===== config.mk =====
export PLATFORM = ihp-sg13g2
export DESIGN_NAME = coefficient_responder
export DESIGN_NICKNAME = d
export VERILOG_FILES = /design/src/rtl/coefficient_responder.sv
export SDC_FILE = /design/constraint.sdc
export NUM_CORES = 1
export LEC_CHECK = 0
export BUFFER_PORTS_ARGS = -buffer_cell sg13g2_buf_2
export CAP_MARGIN = 0
export CORE_MARGIN = 24
export CORE_UTILIZATION = 59
export CTS_BUF_LIST = sg13g2_buf_8 sg13g2_buf_16
export DETAILED_ROUTE_END_ITERATION = 7
export GPL_TIMING_DRIVEN = 0
export PLACE_DENSITY = 0.89
export SLEW_MARGIN = 20
export SYNTH_ARGS = -nofsm -noshare
export SYNTH_HDL_FRONTEND = slang
export SYNTH_SLANG_ARGS = --single-unit

===== constraint.sdc =====
create_clock -name clk -period 2.9 [get_ports clk]
set_input_delay 0.435 -clock clk [delete_from_list [all_inputs] [get_ports clk]]
set_output_delay 0.435 -clock clk [all_outputs]
set_load 0.02 [all_outputs]

===== src/rtl/coefficient_responder.sv =====
// ---------------------------------------------------------------------------
// coefficient_responder
//
// Datapath-side end of the FIR coefficient-load handshake. A load request is
// captured into staging registers, modwait is held high for WRITE_LAT cycles,
// and then the staged value is committed into one of four coefficient slots.
// A clear request zeroes every slot and aborts any write still in flight.
//
// Ports:
//   clk             in   system clock, rising edge
//   n_rst           in   asynchronous active-low reset
//   clear_coeff     in   one-cycle request: zero all coefficients
//   load_coeff      in   one-cycle request: write coeff_in to coefficient_num
//   coefficient_num in   [1:0] target slot, sampled with load_coeff
//   coeff_in        in   [DATA_W-1:0] coefficient value, sampled with load_coeff
//   modwait         out  busy while an accepted load is being committed
//   fir_coeffs      out  [4*DATA_W-1:0] slot k at bits [k*DATA_W +: DATA_W]
//   coeff_valid     out  all four slots written since the last clear
//   coeff_set_done  out  one-cycle pulse when coeff_valid rises
//   protocol_err    out  one-cycle pulse on an illegal request
//
// All outputs come straight from flops.
// ---------------------------------------------------------------------------
module coefficient_responder #(
  parameter int DATA_W    = 16,
  parameter int WRITE_LAT = 2
) (
  input  logic                  clk,
  input  logic                  n_rst,
  input  logic                  clear_coeff,
  input  logic                  load_coeff,
  input  logic [1:0]            coefficient_num,
  input  logic [DATA_W-1:0]     coeff_in,
  output logic                  modwait,
  output logic [4*DATA_W-1:0]   fir_coeffs,
  output logic                  coeff_valid,
  output logic                  coeff_set_done,
  output logic                  protocol_err
);

  typedef enum logic [0:0] {
    IDLE  = 1'b0,
    WRITE = 1'b1
  } state_t;

  // Counter preload: the load edge itself accounts for the first busy cycle,
  // so the counter only has to cover the remaining WRITE_LAT-1 cycles.
  localparam logic [3:0] LAT_M1 = 4'(WRITE_LAT - 1);

  state_t                state_q,      state_d;
  logic                  modwait_q,    modwait_d;
  logic [3:0]            cnt_q,        cnt_d;
  logic [DATA_W-1:0]     stage_data_q, stage_data_d;
  logic [1:0]            stage_num_q,  stage_num_d;
  logic [4*DATA_W-1:0]   fir_q,        fir_d;
  logic [3:0]            mask_q,       mask_d;
  logic                  valid_q,      valid_d;
  logic                  set_done_q,   set_done_d;
  logic                  perr_q,       perr_d;

  // Written-slot mask as it will be after committing the staged slot.
  logic [3:0]            mask_commit_s;

  // Mask update for the slot currently staged.
  always_comb begin
    mask_commit_s = mask_q | (4'b0001 << stage_num_q);
  end

  // Next-state and next-output logic for the IDLE/WRITE handshake.
  always_comb begin
    state_d      = state_q;
    modwait_d    = modwait_q;
    cnt_d        = cnt_q;
    stage_data_d = stage_data_q;
    stage_num_d  = stage_num_q;
    fir_d        = fir_q;
    mask_d       = mask_q;
    valid_d      = valid_q;
    set_done_d   = 1'b0;
    perr_d       = 1'b0;

    // Clear+load together is always illegal; a load while busy is too.
    if (clear_coeff && load_coeff) begin
      perr_d = 1'b1;
    end else if ((state_q == WRITE) && load_coeff) begin
      perr_d = 1'b1;
    end else begin
      perr_d = 1'b0;
    end

    case (state_q)
      IDLE: begin
        if (clear_coeff) begin
          fir_d   = '0;
          mask_d  = 4'b0000;
          valid_d = 1'b0;
        end else if (load_coeff) begin
          stage_data_d = coeff_in;
          stage_num_d  = coefficient_num;
          modwait_d    = 1'b1;
          cnt_d        = LAT_M1;
          state_d      = WRITE;
        end else begin
          state_d = IDLE;
        end
      end

      WRITE: begin
        if (clear_coeff) begin
          // Abort: the staged value is discarded, never reaching its slot.
          fir_d     = '0;
          mask_d    = 4'b0000;
          valid_d   = 1'b0;
          modwait_d = 1'b0;
          cnt_d     = 4'd0;
          state_d   = IDLE;
        end else if (cnt_q != 4'd0) begin
          cnt_d = cnt_q - 4'd1;
        end else begin
          fir_d[stage_num_q*DATA_W +: DATA_W] = stage_data_q;
          mask_d    = mask_commit_s;
          modwait_d = 1'b0;
          state_d   = IDLE;
          // Only the first completion of a set raises valid; reloading a
          // slot afterwards leaves valid alone and produces no pulse.
          if ((mask_commit_s == 4'b1111) && !valid_q) begin
            valid_d    = 1'b1;
            set_done_d = 1'b1;
          end else begin
            valid_d = valid_q;
          end
        end
      end

      default: begin
        state_d   = IDLE;
        modwait_d = 1'b0;
        cnt_d     = 4'd0;
      end
    endcase
  end

  // State and output registers with asynchronous reset.
  always_ff @(posedge clk or negedge n_rst) begin
    if (!n_rst) begin
      state_q      <= IDLE;
      modwait_q    <= 1'b0;
      cnt_q        <= 4'd0;
      stage_data_q <= '0;
      stage_num_q  <= 2'd0;
      fir_q        <= '0;
      mask_q       <= 4'b0000;
      valid_q      <= 1'b0;
      set_done_q   <= 1'b0;
      perr_q       <= 1'b0;
    end else begin
      state_q      <= state_d;
      modwait_q    <= modwait_d;
      cnt_q        <= cnt_d;
      stage_data_q <= stage_data_d;
      stage_num_q  <= stage_num_d;
      fir_q        <= fir_d;
      mask_q       <= mask_d;
      valid_q      <= valid_d;
      set_done_q   <= set_done_d;
      perr_q       <= perr_d;
    end
  end

  assign modwait        = modwait_q;
  assign fir_coeffs     = fir_q;
  assign coeff_valid    = valid_q;
  assign coeff_set_done = set_done_q;
  assign protocol_err   = perr_q;

endmodule


==> results of run 1 <==
worst paths after layout:
| kind | end | from | cells past startpoint | slack (ps) |
|---|---|---|---|---|
| min in group asynchronous | fir_coeffs[30] | n_rst | 2 | 480 |
| max in group asynchronous | fir_coeffs[33] | n_rst | 4 | 1780 |
| min reg2reg | fir_coeffs[30] | fir_coeffs[30] | 2 | 290 |
| max | stage_data_q[8] | clear_coeff | 9 | 1180 |
| min | fir_coeffs[30] | fir_coeffs[30] | 2 | 290 |
| max reg2reg | stage_data_q[8] | state_q | 8 | 1280 |
per-layer routing:
layer	up-vias	wire, um	track usage [%]
Metal2	1736	9470	26.3
Metal3	197	7450	13.4
Metal5	-	48	0
Metal1	1664	-	-
Metal4	6	1170	0.313
state kept, by name, indices dropped and copies added, names as in the netlist, 2 cells and up:
name / cells
stage_num_q: 2
fir_coeffs: 64
cnt_q: 4
stage_data_q: 16
mask_q: 4
critical path: cells and delay by family:
kind	cells	cell delay, ps
buf+inv	6	930
mux	1	230
simple gates	2	290
cell families after synthesis:
family          share of synthesized area (%)
simple gates                             14.2
mux                                      4.58
compound gates                           10.0
flops                                    61.8
buf+inv                                  9.35
per-stage QoR:
step / total power, mW / worst slack (ps) / util (%) / instance area [sq um] / instances
2_1_floorplan: 2.16 / 1690 / - / 7530 / 382
3_3_place_gp: 2.27 / 1120 / 67.3 / 8330 / 470
3_5_place_dp: 2.30 / 979 / 69.6 / 8600 / 508
4_1_cts: 3.53 / 1210 / 75.7 / 9360 / 526
5_1_grt: 3.62 / 1100 / 75.7 / 9360 / 526
6_report: 3.53 / 1180 / 75.7 / 9360 / 526
placed cells by master (no fill, tap or decap):
cell type / count
buf_2: 91
buf_16: 18
mux2_1: 19
a22oi_1: 2
nor2_1: 7
nand2_2: 3
nor4_1: 1
a221oi_1: 1
buf_4: 5
or2_1: 1
inv_1: 40
nor3_1: 3
nand3_1: 64
a21o_1: 3
buf_1: 47
nand2_1: 20
dfrbpq_1: 95
o21ai_1: 75
nor2b_1: 7
and2_1: 5
nand2b_1: 3
nor4_2: 2
and3_1: 1
nand4_1: 2
buf_8: 11
power breakdown:
| group | switching, mW | internal (mW) | total [mW] |
|---|---|---|---|
| clock | 0.392 | 0.826 | 1.22 |
| sequential | 0.0700 | 1.90 | 1.97 |
| combinational | 0.196 | 0.139 | 0.335 |
cell usage after synthesis (2+ instances only):
| library cell | number |
|---|---|
| mux2_1 | 19 |
| a22oi_1 | 2 |
| buf_2 | 3 |
| inv_1 | 39 |
| buf_8 | 10 |
| nor3_1 | 3 |
| and2_1 | 5 |
| nand2_2 | 3 |
| a21o_1 | 3 |
| nor4_2 | 2 |
| nand2b_1 | 3 |
| nand2_1 | 20 |
| buf_1 | 9 |
| nand3_1 | 64 |
| o21ai_1 | 75 |
| dfrbpq_1 | 95 |
| buf_16 | 2 |
| nand4_1 | 2 |
| nor2b_1 | 7 |
| nor2_1 | 7 |
| buf_4 | 5 |
final cells by class:
class | instances | share of cell area, %
clock inverter | 1 | 0.0582
timing repair buffer | 126 | 11.5
buffer | 29 | 5.25
sequential | 95 | 49.7
inverter | 39 | 2.27
clock buffer | 17 | 8.01
multi-input combinational | 219 | 23.2
==> metrics.txt, run 1 <==
status finished, violations left; failing checks max-fanout violations; clk sinks 95; register area 0.00465 sq mm; CTS resizes 0; total wire length 18,100 um; tapcell count 0; ANT nets after route 0; CP Capture Type flip-flop; ys flop type dfrbpq_1; Post-Syn Area 0.00753 sq mm; routed len/inst 34.5 um; YS warnings 1; GRT Total Usage 9.62%; max cap viols 0; CTS Buffer Depth 2; post-synthesis register bit count 95; Power Dens Cells 377 mW/mm^2; critical path data arrival time 1880 ps; Crit Path Max Fanout 8; VDD IR-drop max 0.00434 V; Clock Latency Late Sink 290 ps; DR DRC count 0; CP required 3070 ps; worst slew pin tran 271 ps; WHS 292 ps; multi-input logic area 0.00217 sq mm; Crit-path slowest cell buf_1; Die W 161 um; Die Y 161 um; crit share post-route 59.2%; kind of critical path primary input to flip-flop; Detailed Routing Iterations Pass 1 4; Worst-path clk slew 30 ps; grt ovf 0; Hold Buf Count CTS 0; CTS Buf Count 17; unrepaired setup endpoints after global routing no; GPL Wtd Cong 0.524; Mapped Nets 404; io pins 90; vias per cell 6.85; port buffer count 88; CP max stage delay 240 ps; Cell Chain, Critical Path buf_4 -> buf_1 -> nand2b_1 -> nor2_1 -> buf_4 -> buf_1 -> buf_8 -> buf_1 -> mux2_1; Synth area leaders dfrbpq_1 (62%), o21ai_1 (9.0%), nand3_1 (7.7%); Clock Skew 3.21 ps; Hold Path Class flip-flop to flip-flop; Net count, final 549; full die area 0.0259 sq mm; post-synthesis sequential area ratio 61.8%; Core Box Area 0.0124 sq mm; vias 3,603; Site Rows 29; dominant cell type by area after synthesis dfrbpq_1; max-fanout violation count 1; vias in the first global route 3,525; # setup viols final 0; share of post-route cells with drive strength above 1 24.7%; htree depth 4; Slew Limit Fails 0; initial antenna violation count 0; Rel. slew slack 89.2%; Initial DRC Count 345; synthesis-to-layout area growth 24.3%; count of cell types in the netlist 25; dpl hpwl 12,800 um; # Post-CTS Setup Buffers 0; CTS tree built; average size of a mapped cell 19.7 sq um; clk root buf buf_8; Max Clk Rate 583 MHz; # diodes 0; CP startpoint kind primary input; Initial Util 60.9%; setup TNS 0 ps; Critical Path Most Common Cell buf_1; largest net degree at the start of global routing 17; Fill cells 456; Synth Instances 382; Lkg Pwr 275 nW; first-pass GRT wire length 27,500 um; Final Hold Vio Count 0; Final min period 1720 ps; post-synth top area share 61.8%
No activity file was read; power rests on OpenSTA's default activity.
==> inputs of run 2 (changes only) <==
--- a/config.mk
+++ b/config.mk
@@ -8,11 +8,11 @@
 export BUFFER_PORTS_ARGS = -buffer_cell sg13g2_buf_2
 export CAP_MARGIN = 0
 export CORE_MARGIN = 24
-export CORE_UTILIZATION = 59
+export CORE_UTILIZATION = 55
 export CTS_BUF_LIST = sg13g2_buf_8 sg13g2_buf_16
 export DETAILED_ROUTE_END_ITERATION = 7
 export GPL_TIMING_DRIVEN = 0
-export PLACE_DENSITY = 0.89
+export PLACE_DENSITY = 0.84
 export SLEW_MARGIN = 20
 export SYNTH_ARGS = -nofsm -noshare
 export SYNTH_HDL_FRONTEND = slang
==> constraint.sdc (replaced) <==
create_clock -name clk -period 1.6 [get_ports clk]
set_input_delay 0.24 -clock clk [delete_from_list [all_inputs] [get_ports clk]]
set_output_delay 0.24 -clock clk [all_outputs]
set_load 0.02 [all_outputs]
==> run 2 against run 1 <==
Compared with the run above: sequential share of layout area about the same; critical endpoint is now fir_coeffs[6]; highest routed layer unchanged; sequential power increased by 81%; hold slack got worse by 180 ps; the run still ends with max-fanout violations unresolved; critical path type is now flip-flop to flip-flop; non-clock buffer count up 1; via count is 7.3% lower; combinational power increased by 74%.
==> metrics.txt, run 2 (same netlist as run 1, synthesis figures left out) <==
Hold Path Class primary input to flip-flop; GRT Total Usage 8.29% (-1.3 points); CTS resizes 0 (unchanged); Detailed Routing Iterations Pass 1 4 (unchanged); Buf/Inv on CP 5 (-1); Rel. slew slack 89.6% (+0.42 points); Die Y 165 um (+2.5%); Final min period 1500 ps; worst slew pin tran 260 ps (-10.6 ps); Crit-path slowest cell nor2b_1; CP Capture Type flip-flop; vias in the first global route 3,448 (-2.2%); io pins 90 (unchanged); crit share post-route 93.7%; grt ovf 0 (unchanged); Clock Latency Late Sink 290 ps (about the same); GPL Wtd Cong 0.523 (-0.23%); routed len/inst 30.8 um (-11%); most common cell after layout, fill and taps aside dfrbpq_1; port buffer count 88 (unchanged); critical path data arrival time 1660 ps (-220 ps); Hold Buf Count CTS 0 (unchanged); Core Box Area 0.0132 sq mm (+7.0%); failing checks max-fanout violations; vias per cell 6.34 (-7.5%); Placement Cell Area 0.00861 sq mm (about the same); first-pass GRT wire length 24,800 um (-9.8%); Site Rows 30 (+3.4%); htree depth 4 (unchanged); CTS tree built; max cap viols 0 (unchanged); CP startpoint kind flip-flop; unrepaired setup endpoints after global routing no; Initial Util 56.9% (-4.0 points); Setup WS post-layout 100 ps (-1080 ps); tapcell count 0 (unchanged); Net count, final 550 (+0.18%); ANT nets after route 0 (unchanged); Post-Place Worst Slack -147 ps (-1130 ps); initial antenna violation count 0 (unchanged); Critical Path Most Common Cell buf_1; full die area 0.0272 sq mm (+5.1%); synthesis-to-layout area growth 24.4% (about the same); DR DRC count 0 (unchanged); setup TNS 0 ps (unchanged); max-fanout violation count 1 (unchanged); register-to-register setup slack 100 ps (-1180 ps); CP required 1760 ps (-1310 ps); # Post-CTS Setup Buffers 0 (unchanged); clk root buf buf_8; Initial DRC Count 207 (-40%); Slew Limit Fails 0 (unchanged); highest-count cells in the layout ignoring fill and taps dfrbpq_1 (95), buf_2 (92), o21ai_1 (75); largest net degree at the start of global routing 17 (unchanged); post-route cell area 0.00937 sq mm (about the same); share of post-route cells with drive strength above 1 24.9% (+0.14 points); Crit Path Max Fanout 8 (unchanged); CTS Buf Count 17 (unchanged); Clock Skew 2.99 ps (-0.216 ps); Die W 165 um (+2.5%); CP delay by family, top buffers and inverters; # diodes 0 (unchanged); Final Hold Vio Count 0 (unchanged); dpl hpwl 12,400 um (-2.7%); # setup viols final 0 (unchanged); CP max stage delay 220 ps (-20 ps); Lkg Pwr 322 nW (+17%); Power Dens Cells 675 mW/mm^2 (+79%); total wire length 16,300 um (-10%); clk sinks 95 (unchanged); Cell Chain, Critical Path buf_8 -> buf_1 -> nor2b_1 -> nand4_1 -> buf_2 -> buf_4 -> buf_1 -> nand3_1 -> o21ai_1; CTS Buffer Depth 2 (unchanged); Fill cells 565 (+24%); Worst-path clk slew 30 ps (about the same); status finished, violations left; kind of critical path flip-flop to flip-flop; Max Clk Rate 667 MHz; max reg flops 64 (unchanged); vias 3,340 (-7.3%); VDD IR-drop max 0.00907 V (+110%)
run 2: cell types whose count changed in the layout (fill, tap and decap cells not counted), sizes merged:
cell	before	now
buf	172	173
run 2: final timing paths:
kind,start,end,cells past startpoint
min reg2reg,fir_coeffs[26],fir_coeffs[26],2
min in group asynchronous,n_rst,fir_coeffs[30],2
min,load_coeff,protocol_err,3
max,state_q,fir_coeffs[6],9
max reg2reg,state_q,fir_coeffs[6],9
max in group asynchronous,n_rst,fir_coeffs[49],4
run 2: cell type report:
class	count	area (sq um)	area share, %
timing repair buffer	127	1080	11.6
buffer	29	492	5.25
clock inverter	1	5.44	0.0581
clock buffer	17	749	8.00
multi-input combinational	219	2170	23.2
inverter	39	212	2.27
sequential	95	4650	49.7
run 2: power breakdown:
part           switching (mW)  internal [mW]  total, mW
registers               0.116           3.45       3.57
logic                   0.331          0.252      0.583
clock network           0.674           1.50       2.17
total                    1.12           5.20       6.32
run 2: worst min-delay path: cells and delay by family:
kind | cells | cell delay, ps
compound gates | 1 | 40
buf+inv | 2 | 100
run 2: through the flow:
stage	hold WS, ps	std cells	utilization, %	total power [mW]
after CTS	101	527	70.8	6.34
after global routing	105	527	70.8	6.50
final	116	527	70.8	6.32
after floorplan	269	382	-	3.91
after global placement	281	470	62.9	4.12
after detailed placement	285	509	65.1	4.17
run 2: per-layer routing:
layer	vias to the layer above	track usage, %	wire, um
Metal4	7	0.0844	590
Metal3	112	12.5	6900
Metal5	-	0	110
Metal2	1557	21.7	8650
Metal1	1664	-	-
